**config.mk**
```make
export PLATFORM = asap7
export DESIGN_NAME = obstacle_scheduler
export DESIGN_NICKNAME = d
export VERILOG_FILES = /design/src/rtl/obstacle_pkg.sv /design/src/rtl/obstacle_gap_timer.sv /design/src/rtl/obstacle_scheduler.sv
export SDC_FILE = /design/constraint.sdc
export NUM_CORES = 1
export LEC_CHECK = 0
export ABC_CLOCK_PERIOD_IN_PS = 160
export BUFFER_PORTS_ARGS = -buffer_cell BUFx2_ASAP7_75t_R
export CORE_MARGIN = 2
export CORE_UTILIZATION = 48
export CORNER = BC
export CTS_CLUSTER_DIAMETER = 40
export CTS_CLUSTER_SIZE = 40
export DETAILED_ROUTE_END_ITERATION = 12
export PLACE_DENSITY = 0.75
export RECOVER_POWER = 50
export SLEW_MARGIN = 20
export SYNTH_ARGS = -nofsm -noshare
export SYNTH_HDL_FRONTEND = slang
export SYNTH_SLANG_ARGS = --single-unit
```
**constraint.sdc**
```tcl
# times in ps, capacitances in fF
create_clock -name clk -period 160 [get_ports clk]
set_input_delay 8 -clock clk [delete_from_list [all_inputs] [get_ports clk]]
set_output_delay 8 -clock clk [all_outputs]
set_load 2 [all_outputs]
```
**src/rtl/obstacle_pkg.sv**
```systemverilog
// rtl/obstacle_pkg.sv - shared encodings for the obstacle spawn scheduler
package obstacle_pkg;

    localparam int COUNT_W = 16;

    localparam logic [1:0] TYPE_SMALL = 2'd0;
    localparam logic [1:0] TYPE_LARGE = 2'd1;
    localparam logic [1:0] TYPE_BIRD  = 2'd2;
    localparam logic [1:0] TYPE_RSVD  = 2'd3;

    localparam logic [1:0] ST_IDLE  = 2'd0;
    localparam logic [1:0] ST_LOAD  = 2'd1;
    localparam logic [1:0] ST_WAIT  = 2'd2;
    localparam logic [1:0] ST_ISSUE = 2'd3;

    // Small cacti are twice as likely as large cacti or birds.
    function automatic logic [1:0] type_from_rnd(input logic [1:0] sel);
        case (sel)
            2'b10:   return TYPE_LARGE;
            2'b11:   return TYPE_BIRD;
            default: return TYPE_SMALL;
        endcase
    endfunction

endpackage

```
**src/rtl/obstacle_gap_timer.sv**
```systemverilog
// rtl/obstacle_gap_timer.sv - 8-bit loadable down-counter with tick enable and zero flag
module obstacle_gap_timer (
    input  logic       clk,
    input  logic       rst_n,
    input  logic       clr,
    input  logic       load,
    input  logic [7:0] load_val,
    input  logic       dec,
    output logic [7:0] count,
    output logic       zero
);

    always_ff @(posedge clk or negedge rst_n) begin
        if (!rst_n) begin
            count <= 8'd0;
        end else if (clr) begin
            count <= 8'd0;
        end else if (load) begin
            count <= load_val;
        end else if (dec && (count != 8'd0)) begin
            count <= count - 8'd1;
        end
    end

    assign zero = (count == 8'd0);

endmodule

```
**src/rtl/obstacle_scheduler.sv**
```systemverilog
// rtl/obstacle_scheduler.sv - paces obstacle spawn requests with a randomised tick gap
module obstacle_scheduler
    import obstacle_pkg::*;
#(
    parameter int GAP_MIN = 40,
    parameter int GAP_W   = 5
) (
    input  logic               clk,
    input  logic               rst_n,
    input  logic               enable,
    input  logic               tick,
    input  logic [29:0]        rnd,
    input  logic               spawn_ready,
    output logic               spawn_valid,
    output logic [1:0]         spawn_type,
    output logic [1:0]         spawn_height,
    output logic [COUNT_W-1:0] spawn_count
);

    logic [1:0]         state;
    logic [COUNT_W-1:0] count_q;
    logic               last_bird;
    logic [7:0]         gap_val;
    logic [7:0]         gap_count;
    logic               gap_zero;
    logic [1:0]         cand_type;
    logic [1:0]         cand_height;
    logic [1:0]         rnd_type;
    logic               unused_rnd;

    assign unused_rnd = ^rnd[25:GAP_W];
    assign gap_val    = 8'(GAP_MIN) + 8'(rnd[GAP_W-1:0]);
    assign rnd_type   = type_from_rnd(rnd[29:28]);

    // Two birds in a row are unjumpable at speed, so a second bird becomes a small cactus.
    always_comb begin
        cand_type   = rnd_type;
        cand_height = 2'd0;
        if (rnd_type == TYPE_BIRD) begin
            if (last_bird) begin
                cand_type = TYPE_SMALL;
            end else if (rnd[27:26] != 2'd3) begin
                cand_height = rnd[27:26];
            end
        end
    end

    obstacle_gap_timer u_gap_timer (
        .clk      (clk),
        .rst_n    (rst_n),
        .clr      (!enable),
        .load     (state == ST_LOAD),
        .load_val (gap_val),
        .dec      ((state == ST_WAIT) && tick),
        .count    (gap_count),
        .zero     (gap_zero)
    );

    always_ff @(posedge clk or negedge rst_n) begin
        if (!rst_n) begin
            state        <= ST_IDLE;
            spawn_valid  <= 1'b0;
            spawn_type   <= TYPE_SMALL;
            spawn_height <= 2'd0;
            count_q      <= '0;
            last_bird    <= 1'b0;
        end else if (!enable) begin
            state       <= ST_IDLE;
            spawn_valid <= 1'b0;
        end else begin
            case (state)
                ST_IDLE: begin
                    state <= ST_LOAD;
                end
                ST_LOAD: begin
                    spawn_type   <= cand_type;
                    spawn_height <= cand_height;
                    state        <= ST_WAIT;
                end
                ST_WAIT: begin
                    if (gap_zero || (tick && (gap_count == 8'd1))) begin
                        spawn_valid <= 1'b1;
                        state       <= ST_ISSUE;
                    end
                end
                default: begin
                    if (spawn_valid && spawn_ready) begin
                        spawn_valid <= 1'b0;
                        count_q     <= count_q + 1'b1;
                        last_bird   <= (spawn_type == TYPE_BIRD);
                        state       <= ST_LOAD;
                    end
                end
            endcase
        end
    end

    assign spawn_count = count_q;

endmodule

```
==> results of run 1 <==
cell type report:
type                       count  share of cell area
multi-input combinational    103               0.327
sequential                    32               0.308
tie                           32              0.0355
clock buffer                   8              0.0255
inverter                      38              0.0444
timing repair buffer         102               0.220
tap                           54              0.0400
logic make-up (layout without fill, tap and decap cells):
family	count (synthesis)	in the layout
compound gates	36	36
buf+inv	46	148
simple gates	53	53
xor+xnor	14	14
flops	32	32
other cells	1	32
placed cells by master (no fill, tap or decap), types with 5 or more instances in the layout:
cell type and instances:
OA211x2 7, OR5x1 6, DFFASRHQNx1 32, AO21x1 6
TIEHIx1 32, AND3x1 5, INVx1 35, XNOR2x2 10
BUFx2 54, BUFx6f 8, AND2x2 6, OR4x1 6
BUFx3 45
through the flow:
step	hold WS, ps	instance area [µm²]	setup WS [ps]	setup TNS (ps)	cells
finish	1.96	39.4	-13.5	-130	369
global route	1.24	39.4	-16.4	-200	369
CTS	0.135	39.2	-12.9	-158	368
detailed placement	24.5	35.4	-16.9	-118	333
global placement	24.3	35.4	-15.8	-94.3	333
floorplan	-8.90	28.6	-20.0	-237	213
where the power goes:
part / internal (mW) / switching (mW)
combinational: 0.251 / 0.211
sequential: 0.272 / 0.0225
clock: 0.154 / 0.104
state kept, by name, summed over array words and instances (netlist names):
signal / flops
spawn_height: 2
last_bird: 1
spawn_type: 2
u_gap_timer.count: 8
spawn_count: 16
state: 2
spawn_valid: 1
timing repair:
item | CTS | global route
resized for setup | 11 | 5
hold endpoints to repair | 39 | 0
endpoints found under the setup margin | 24 | 27
cloned | 2 | 0
setup buffers | 11 | 2
hold buffers | 14 | 0
pin swaps | 26 | 14
final timing paths:
kind                                      from         endpoint  depth (start not counted)
worst max-delay path            spawn_count[7]   spawn_count[9]                          5
worst min-delay path                   rnd[27]  spawn_height[0]                          4
worst max register to register  spawn_count[7]   spawn_count[9]                          5
worst min register to register       last_bird        last_bird                          1
max in group asynchronous                rst_n         state[0]                          5
min in group asynchronous                rst_n    spawn_type[1]                          4
cell usage after synthesis (all sizes together):
library cell	number	area, µm²
AND2	7	0.612
AND3	8	0.700
AND4	4	0.423
AND5	1	0.117
AO21	7	0.612
AO221	1	0.146
AO222	1	0.175
AO32	4	0.467
AO33	2	0.292
AOI21	4	0.467
AOI211	3	0.525
AOI22	4	0.583
BUF	8	0.860
DFFASRHQN	32	12.1
INV	38	1.69
NAND2	5	0.437
NAND3	1	0.160
NOR2	1	0.0875
NOR3	1	0.292
OA21	2	0.204
OA211	7	0.816
OAI21	1	0.117
OR2	2	0.175
OR3	7	0.744
OR4	10	1.08
OR5	6	0.700
TIEHI	1	0.0437
XNOR2	13	2.13
XOR2	1	0.160
per-layer routing:
layer / up-vias / global-route usage
M1: 862 / -
M2: 1196 / 0.121
M3: 149 / 0.121
M4: 20 / 0.0209
M5: 0 / 0.0113
M6: 0 / 0
M7: - / 0
tightest hold or removal path: cells and delay by family:
family                 cells  cell delay (ps)
buffers and inverters      3               27
AO/OA/AOI/OAI              1               18
==> impl_metrics.toml, run 1 <==
[status]
status = "complete, but fails checks"
violations = "setup timing"

[die]
initial_core_util = 0.500
core_um2 = 53.9
num_io_pins = 56
fp.dieW_um = 11.5
rows = 27
die_y_um = 11.5
dieArea_um2 = 132

[logic_synthesis]
synth_compound_area_frac = 0.163
synthXorXnorAreaFrac = 0.0850
synth-seq-cells = 32
syn_inst = 182
synth_adder_area_share = 0
synth.avg_cell_area_um2 = 0.148
yosysWarnings = 1
netlist_area_um2 = 26.9
synth_comb_area_leader = "simple AND/OR/NAND/NOR gates"
seq_area_frac_synth = 0.450
yosysUniqueCellTypes = 37
synth-simple-area-share = 0.205

[place]
dpl.hpwl_um = 440
port_buffers = 34
gp_congestion = 0.572

[sta]
clock-skew-final_ps = 3.60
fmax_ghz = 5.76
relSlewSlack = 0.769
hold_viol_final = 0
slew_violations = 0
fin_crit_sh = 1.08
setup_viol = 18
period_needed_ps = 174
worstMarginPinSlew_ps = 74.1
rsz0062_at_grt = "yes"
post-route-worst-setup-slack_ps = -13.5

[drt]
vias_per_cell = 6.04
antenna_left = 0
drtIter0Drc = 100
wire_per_inst_um = 1.62
drtPass1Iterations = 4
dr_total_vias = 2227
routed_wl_um = 597
drc = 0
top_layer = "M5"
wl_m4_um = 56
m2_length_um = 216
wl_m3_um = 308

[cts]
cts_made_buffers = 5
cts_sinks = 32
htreeDepth = 2
insertion_delay_ps = 38
clk_pin_slew_ps = 23
cts_root_buffer = "BUFx2"
cts_tree = "done"
clockBufferDepth = 2

[run]
cap_viol_max_count = 0

[global_route]
grt_pass1_wl_um = 1010
grt_max_degree = 24
grt_overflow = 0
grt_pass1_vias = 2142
gr-usage-all-layers = 0.0567

[setup_path]
end_kind = "flip-flop"
path_cells = "OR4x1 > OR4x2 > BUFx6f > NOR3x2 > XNOR2x2"
critical_path_class = "reg -> reg"
critPathArrivalTime_ps = 199
slowest_delay_ps = 45
startpoint_type = "flip-flop"
crit_family = "simple AND/OR/NAND/NOR gates"
cp.required_ps = 186
critPathMaxFanout = 7
critPathBufInv = 1
cp_slowest_cell = "DFFASRHQNx1"
reg2reg_slack_ps = -14

[cells_and_area]
area_delta_synth_final_pct = 46.3
nets = 349
antennaDiodeCount = 0
multi_input_area_um2 = 12.9
seqCellArea_um2 = 12.1
n_fill_cell = 256
layout-drive-gt1-share = 0.508
final_core_util = 0.731

[pwr]
p_total_mw = 1.02
p_per_area_mw_per_mm2 = 25800
power.leakage_nw = 23.8
ir_worst_vdd_mv = 8.22

[min_path]
worst_hold_path_type = "in -> reg"
Note: power is estimated with default switching activity, not from simulation.
==> run 2: changes to the inputs <==
--- a/config.mk
+++ b/config.mk
@@ -13,6 +13,7 @@
 export CTS_CLUSTER_DIAMETER = 40
 export CTS_CLUSTER_SIZE = 40
 export DETAILED_ROUTE_END_ITERATION = 12
+export HOLD_SLACK_MARGIN = 2.0
 export PLACE_DENSITY = 0.75
 export RECOVER_POWER = 50
 export SLEW_MARGIN = 20
==> run 2 against run 1 <==
The flow still finishes with violations (setup timing). Via count rose by 0.76%. Global-route usage about the same. Largest cell class unchanged. Critical endpoint unchanged. Non-clock buffer count increased by 1. Worst setup slack hardly changed. Cell count grew 0.27%. Flip-flop and latch count unchanged. Worst hold slack better by 2.4 ps. First-iteration DRC count is 25% lower. Routed wire length increased by 0.34%. Die area did not move. Sequential power hardly changed.
==> impl_metrics.toml, run 2 (synthesis results as in run 1) <==
[sta]
period_needed_ps = 174
timing.hold.ws_ps = 4.35
clock-skew-final_ps = 3.47
setup_viol = 18
worstMarginPinSlew_ps = 102
slew_violations = 0
relSlewSlack = 0.681
post-route-worst-setup-slack_ps = -13.5
fmax_ghz = 5.76
rsz0062_at_grt = "yes"
hold_viol_final = 0
fin_crit_sh = 1.08

[pwr]
p_total_mw = 1.02
p_per_area_mw_per_mm2 = 25800
power.leakage_nw = 23.9
ir_worst_vdd_mv = 8.27

[cells_and_area]
antennaDiodeCount = 0
multi_input_area_um2 = 12.9
n_fill_cell = 252
area_delta_synth_final_pct = 46.5
final_common_cell = "BUFx2"
final_cells = 370
nets = 350
layout_common_cells = "BUFx2 (55), BUFx3 (45), INVx1 (35)"
seqCellArea_um2 = 12.1
largest_reg_flops = 16
layout-drive-gt1-share = 0.509
final_core_util = 0.732

[place]
placed_cells = 333
gp_congestion = 0.572
port_buffers = 34
dpl.hpwl_um = 440
post-place-ws_ps = -16.9

[status]
status = "complete, but fails checks"
violations = "setup timing"

[die]
fp.dieW_um = 11.5
num_io_pins = 56
core_um2 = 53.9
initial_core_util = 0.500
dieArea_um2 = 132
die_y_um = 11.5
rows = 27

[setup_path]
endpoint = "spawn_count[9]"
critPathMaxFanout = 7
cp_slowest_cell = "DFFASRHQNx1"
slowest_delay_ps = 45
reg2reg_slack_ps = -14
critPathArrivalTime_ps = 199
crit_family = "simple AND/OR/NAND/NOR gates"
reg2reg_to = "spawn_count[9]"
cp.required_ps = 186
r2r_cells = 5
rr_startpoint = "spawn_count[7]"
path_cells = "OR4x1 > OR4x2 > BUFx6f > NOR3x2 > XNOR2x2"
startpoint_type = "flip-flop"
critPathBufInv = 1
critical_path_class = "reg -> reg"
crit_start = "spawn_count[7]"
cp_num_cells = 5
end_kind = "flip-flop"

[cts]
clockBufferDepth = 2
insertion_delay_ps = 37
clk_pin_slew_ps = 23
htreeDepth = 2
cts_made_buffers = 5
cts_sinks = 32
cts_root_buffer = "BUFx2"
cts_tree = "done"

[global_route]
grt_pass1_wl_um = 999
grt_pass1_vias = 2142
grt_max_degree = 33
grt_overflow = 0
gr-usage-all-layers = 0.0563

[min_path]
worst_hold_path_type = "in -> reg"

[drt]
drc = 0
routed_wl_um = 599
drtPass1Iterations = 4
antenna_left = 0
dr_total_vias = 2244
vias_per_cell = 6.06
wire_per_inst_um = 1.62
drtIter0Drc = 75

[run]
cap_viol_max_count = 0
==> run 2: changes by cell type in the layout (fill, tap and decap cells not counted), sizes merged <==
| cell | delta |
|---|---|
| BUF | +1 |
==> run 2: worst min-delay path: stages <==
cell	delay [ps]
BUFx2	10
BUFx2	12
AO32x1	13
AO32x1	13
==> run 2: worst min-delay path by stage <==
stage	start	slack (ps)	cells after the start	to
2_1_floorplan	rst_n	-9	0	last_bird
3_3_place_gp	rnd[0]	24	3	u_gap_timer.count[0]
3_5_place_dp	rnd[0]	24	3	u_gap_timer.count[0]
4_1_cts	rnd[3]	3	3	u_gap_timer.count[6]
5_1_grt	rnd[2]	4	4	u_gap_timer.count[2]
6_report	rnd[2]	4	4	u_gap_timer.count[2]
==> run 2: what timing repair did <==
action / 4_1_cts / 5_1_grt
setup endpoints to repair: 24 / 27
gates resized for setup: 11 / 5
gates cloned: 2 / 0
endpoints found under the hold margin: 40 / 1
setup buffers: 11 / 2
pin swaps: 26 / 14
hold buffers: 14 / 1
==> run 2: cell type report <==
type / instances / area share
Multi-Input combinational cell: 103 / 0.326
Tie cell: 32 / 0.0355
Timing Repair Buffer: 103 / 0.222
Inverter: 38 / 0.0443
Sequential cell: 32 / 0.307
Tap cell: 54 / 0.0399
Clock buffer: 8 / 0.0255
==> run 2: power breakdown <==
part	internal, mW	total [mW]	switching (mW)
sequential	0.272	0.295	0.0224
clock	0.154	0.259	0.105
combinational	0.252	0.464	0.212
==> run 2: per-layer routing <==
| layer | track usage | wire length [µm] | up-vias | part of all wire |
|---|---|---|---|---|
| M2 | 0.120 | 222 | 1221 | 0.37 |
| M7 | 0 | 0 | - | 0 |
| M4 | 0.0200 | 53 | 22 | 0.088 |
| M6 | 0 | 0 | 0 | 0 |
| M1 | - | - | 864 | - |
| M5 | 0.0113 | 14 | 0 | 0.023 |
| M3 | 0.121 | 308 | 137 | 0.51 |
==> run 2: per-stage QoR <==
| stage | TNS, ps | area, µm² |
|---|---|---|
| floorplan | -237 | 28.6 |
| global placement | -94.3 | 35.4 |
| detailed placement | -118 | 35.4 |
| CTS | -158 | 39.2 |
| global route | -200 | 39.5 |
| finish | -130 | 39.5 |
==> run 3: changes to the inputs <==
--- a/config.mk
+++ b/config.mk
@@ -6,15 +6,16 @@
 export NUM_CORES = 1
 export LEC_CHECK = 0
 export ABC_CLOCK_PERIOD_IN_PS = 160
-export BUFFER_PORTS_ARGS = -buffer_cell BUFx2_ASAP7_75t_R
+export CORE_ASPECT_RATIO = 1.2
 export CORE_MARGIN = 2
-export CORE_UTILIZATION = 48
+export CORE_UTILIZATION = 40
 export CORNER = BC
 export CTS_CLUSTER_DIAMETER = 40
 export CTS_CLUSTER_SIZE = 40
 export DETAILED_ROUTE_END_ITERATION = 12
+export DONT_BUFFER_PORTS = 1
 export HOLD_SLACK_MARGIN = 2.0
-export PLACE_DENSITY = 0.75
+export PLACE_DENSITY = 0.57
 export RECOVER_POWER = 50
 export SLEW_MARGIN = 20
 export SYNTH_ARGS = -nofsm -noshare
==> run 3 against run 2 <==
The flow still finishes with violations (setup timing). Worst setup slack worse by 2.7 ps. Power down 9.0%. Clock power down 24%. Non-clock buffer count is 18 lower. Fmax is 1.5% lower. Global-route usage shrank 0.30 points. First-iteration DRC count decreased by 15%. Sequential share of layout area up 1.0 points. Largest cell class unchanged.
==> impl_metrics.toml, run 3 (synthesis results as in run 1) <==
[place]
placed_cells = 310
dpl.hpwl_um = 471
gp_congestion = 0.588
port_buffers = 0
post-place-ws_ps = -14.8

[setup_path]
startpoint_type = "flip-flop"
end_kind = "flip-flop"
critPathMaxFanout = 7
crit_family = "simple AND/OR/NAND/NOR gates"
cp_slowest_cell = "DFFASRHQNx1"
path_cells = "OR4x1 > OR4x2 > BUFx6f > NOR3x2 > XNOR2x2"
critical_path_class = "reg -> reg"
critPathBufInv = 1
slowest_delay_ps = 45
cp.required_ps = 185
critPathArrivalTime_ps = 201

[pwr]
power.leakage_nw = 22.7
ir_worst_vdd_mv = 5.50
p_per_area_mw_per_mm2 = 24300

[cells_and_area]
seqCellArea_um2 = 12.1
nets = 332
multi_input_area_um2 = 12.8
final_common_cell = "BUFx3"
antennaDiodeCount = 0
n_fill_cell = 333
layout-drive-gt1-share = 0.475
layout_common_cells = "BUFx3 (45), BUFx2 (36), INVx1 (35)"
final_cells = 361
area_delta_synth_final_pct = 41.7
largest_reg_flops = 16

[die]
fp.dieW_um = 11.5
die_y_um = 13.0
core_um2 = 63.9
num_io_pins = 56
initial_core_util = 0.422
rows = 32
dieArea_um2 = 149

[cts]
cts_made_buffers = 5
cts_tree = "done"
htreeDepth = 2
clockBufferDepth = 2
cts_root_buffer = "BUFx2"
cts_sinks = 32
clk_pin_slew_ps = 20
insertion_delay_ps = 37

[sta]
tns_ps = -166
fin_crit_sh = 1.10
hold_viol_final = 0
clock-skew-final_ps = 2.70
worstMarginPinSlew_ps = 106
slew_violations = 0
relSlewSlack = 0.669
timing.hold.ws_ps = 5.07
post-route-worst-setup-slack_ps = -16.2
period_needed_ps = 176
fmax_ghz = 5.68
setup_viol = 19
rsz0062_at_grt = "yes"

[global_route]
grt_overflow = 0
grt_pass1_vias = 2110
gr-usage-all-layers = 0.0532
grt_max_degree = 33
grt_pass1_wl_um = 1030

[drt]
vias_per_cell = 6.04
wire_per_inst_um = 1.76
antenna_left = 0
drc = 0
drtPass1Iterations = 3
drtIter0Drc = 64
dr_total_vias = 2179
routed_wl_um = 635

[run]
cap_viol_max_count = 0

[status]
status = "complete, but fails checks"
violations = "setup timing"

[min_path]
worst_hold_path_type = "in -> reg"
-- run 3: power breakdown --
| part | switching, mW | internal, mW |
|---|---|---|
| clock | 0.0991 | 0.0980 |
| combinational | 0.205 | 0.229 |
| sequential | 0.0226 | 0.273 |
-- run 3: worst min-delay path: stages --
cell and delay (ps):
INVx1 5, OR4x1 11, OA211x2 17
-- run 3: final timing paths --
| path | from | end | slack (ps) | cells after the start |
|---|---|---|---|---|
| worst max-delay path | spawn_count[7] | spawn_count[9] | -16 | 5 |
| worst min-delay path | spawn_ready | state[1] | 5 | 3 |
| worst max register to register | spawn_count[7] | spawn_count[9] | -16 | 5 |
| worst min register to register | u_gap_timer.count[7] | u_gap_timer.count[7] | 41 | 1 |
| max in group asynchronous | rst_n | u_gap_timer.count[0] | 128 | 3 |
| min in group asynchronous | rst_n | spawn_count[5] | 7 | 3 |
-- run 3: per-layer routing --
layer	track usage	share of wire	wire [µm]
M2	0.101	0.33	211
M3	0.119	0.53	338
M4	0.0190	0.083	53
M5	0.0192	0.049	31
M6	0	0	0
M7	0	0	0
-- run 3: area by class of cell --
type | count | area share
clock buffers | 7 | 0.0187
inverters | 38 | 0.0458
multi-input cells | 103 | 0.336
flip-flops and latches | 32 | 0.318
well taps | 64 | 0.0489
tie cells | 32 | 0.0367
repair buffers | 85 | 0.197
-- run 3: repair_timing --
action	in CTS	in global routing
hold buffers	29	2
setup buffers	7	4
gates cloned	2	0
pin swaps	13	11
resized for setup	9	12
hold endpoints to repair	47	1
setup endpoints to repair	23	28
-- run 3: metrics by stage --
stage                     instance area [µm²]  total power [mW]   util
after floorplan                          28.6             0.574      -
after global routing                     38.2             0.963  0.597
after CTS                                37.2             0.905  0.582
after detailed placement                 33.3             0.677  0.520
final                                    38.2             0.926  0.597
after global placement                   33.3             0.672  0.520
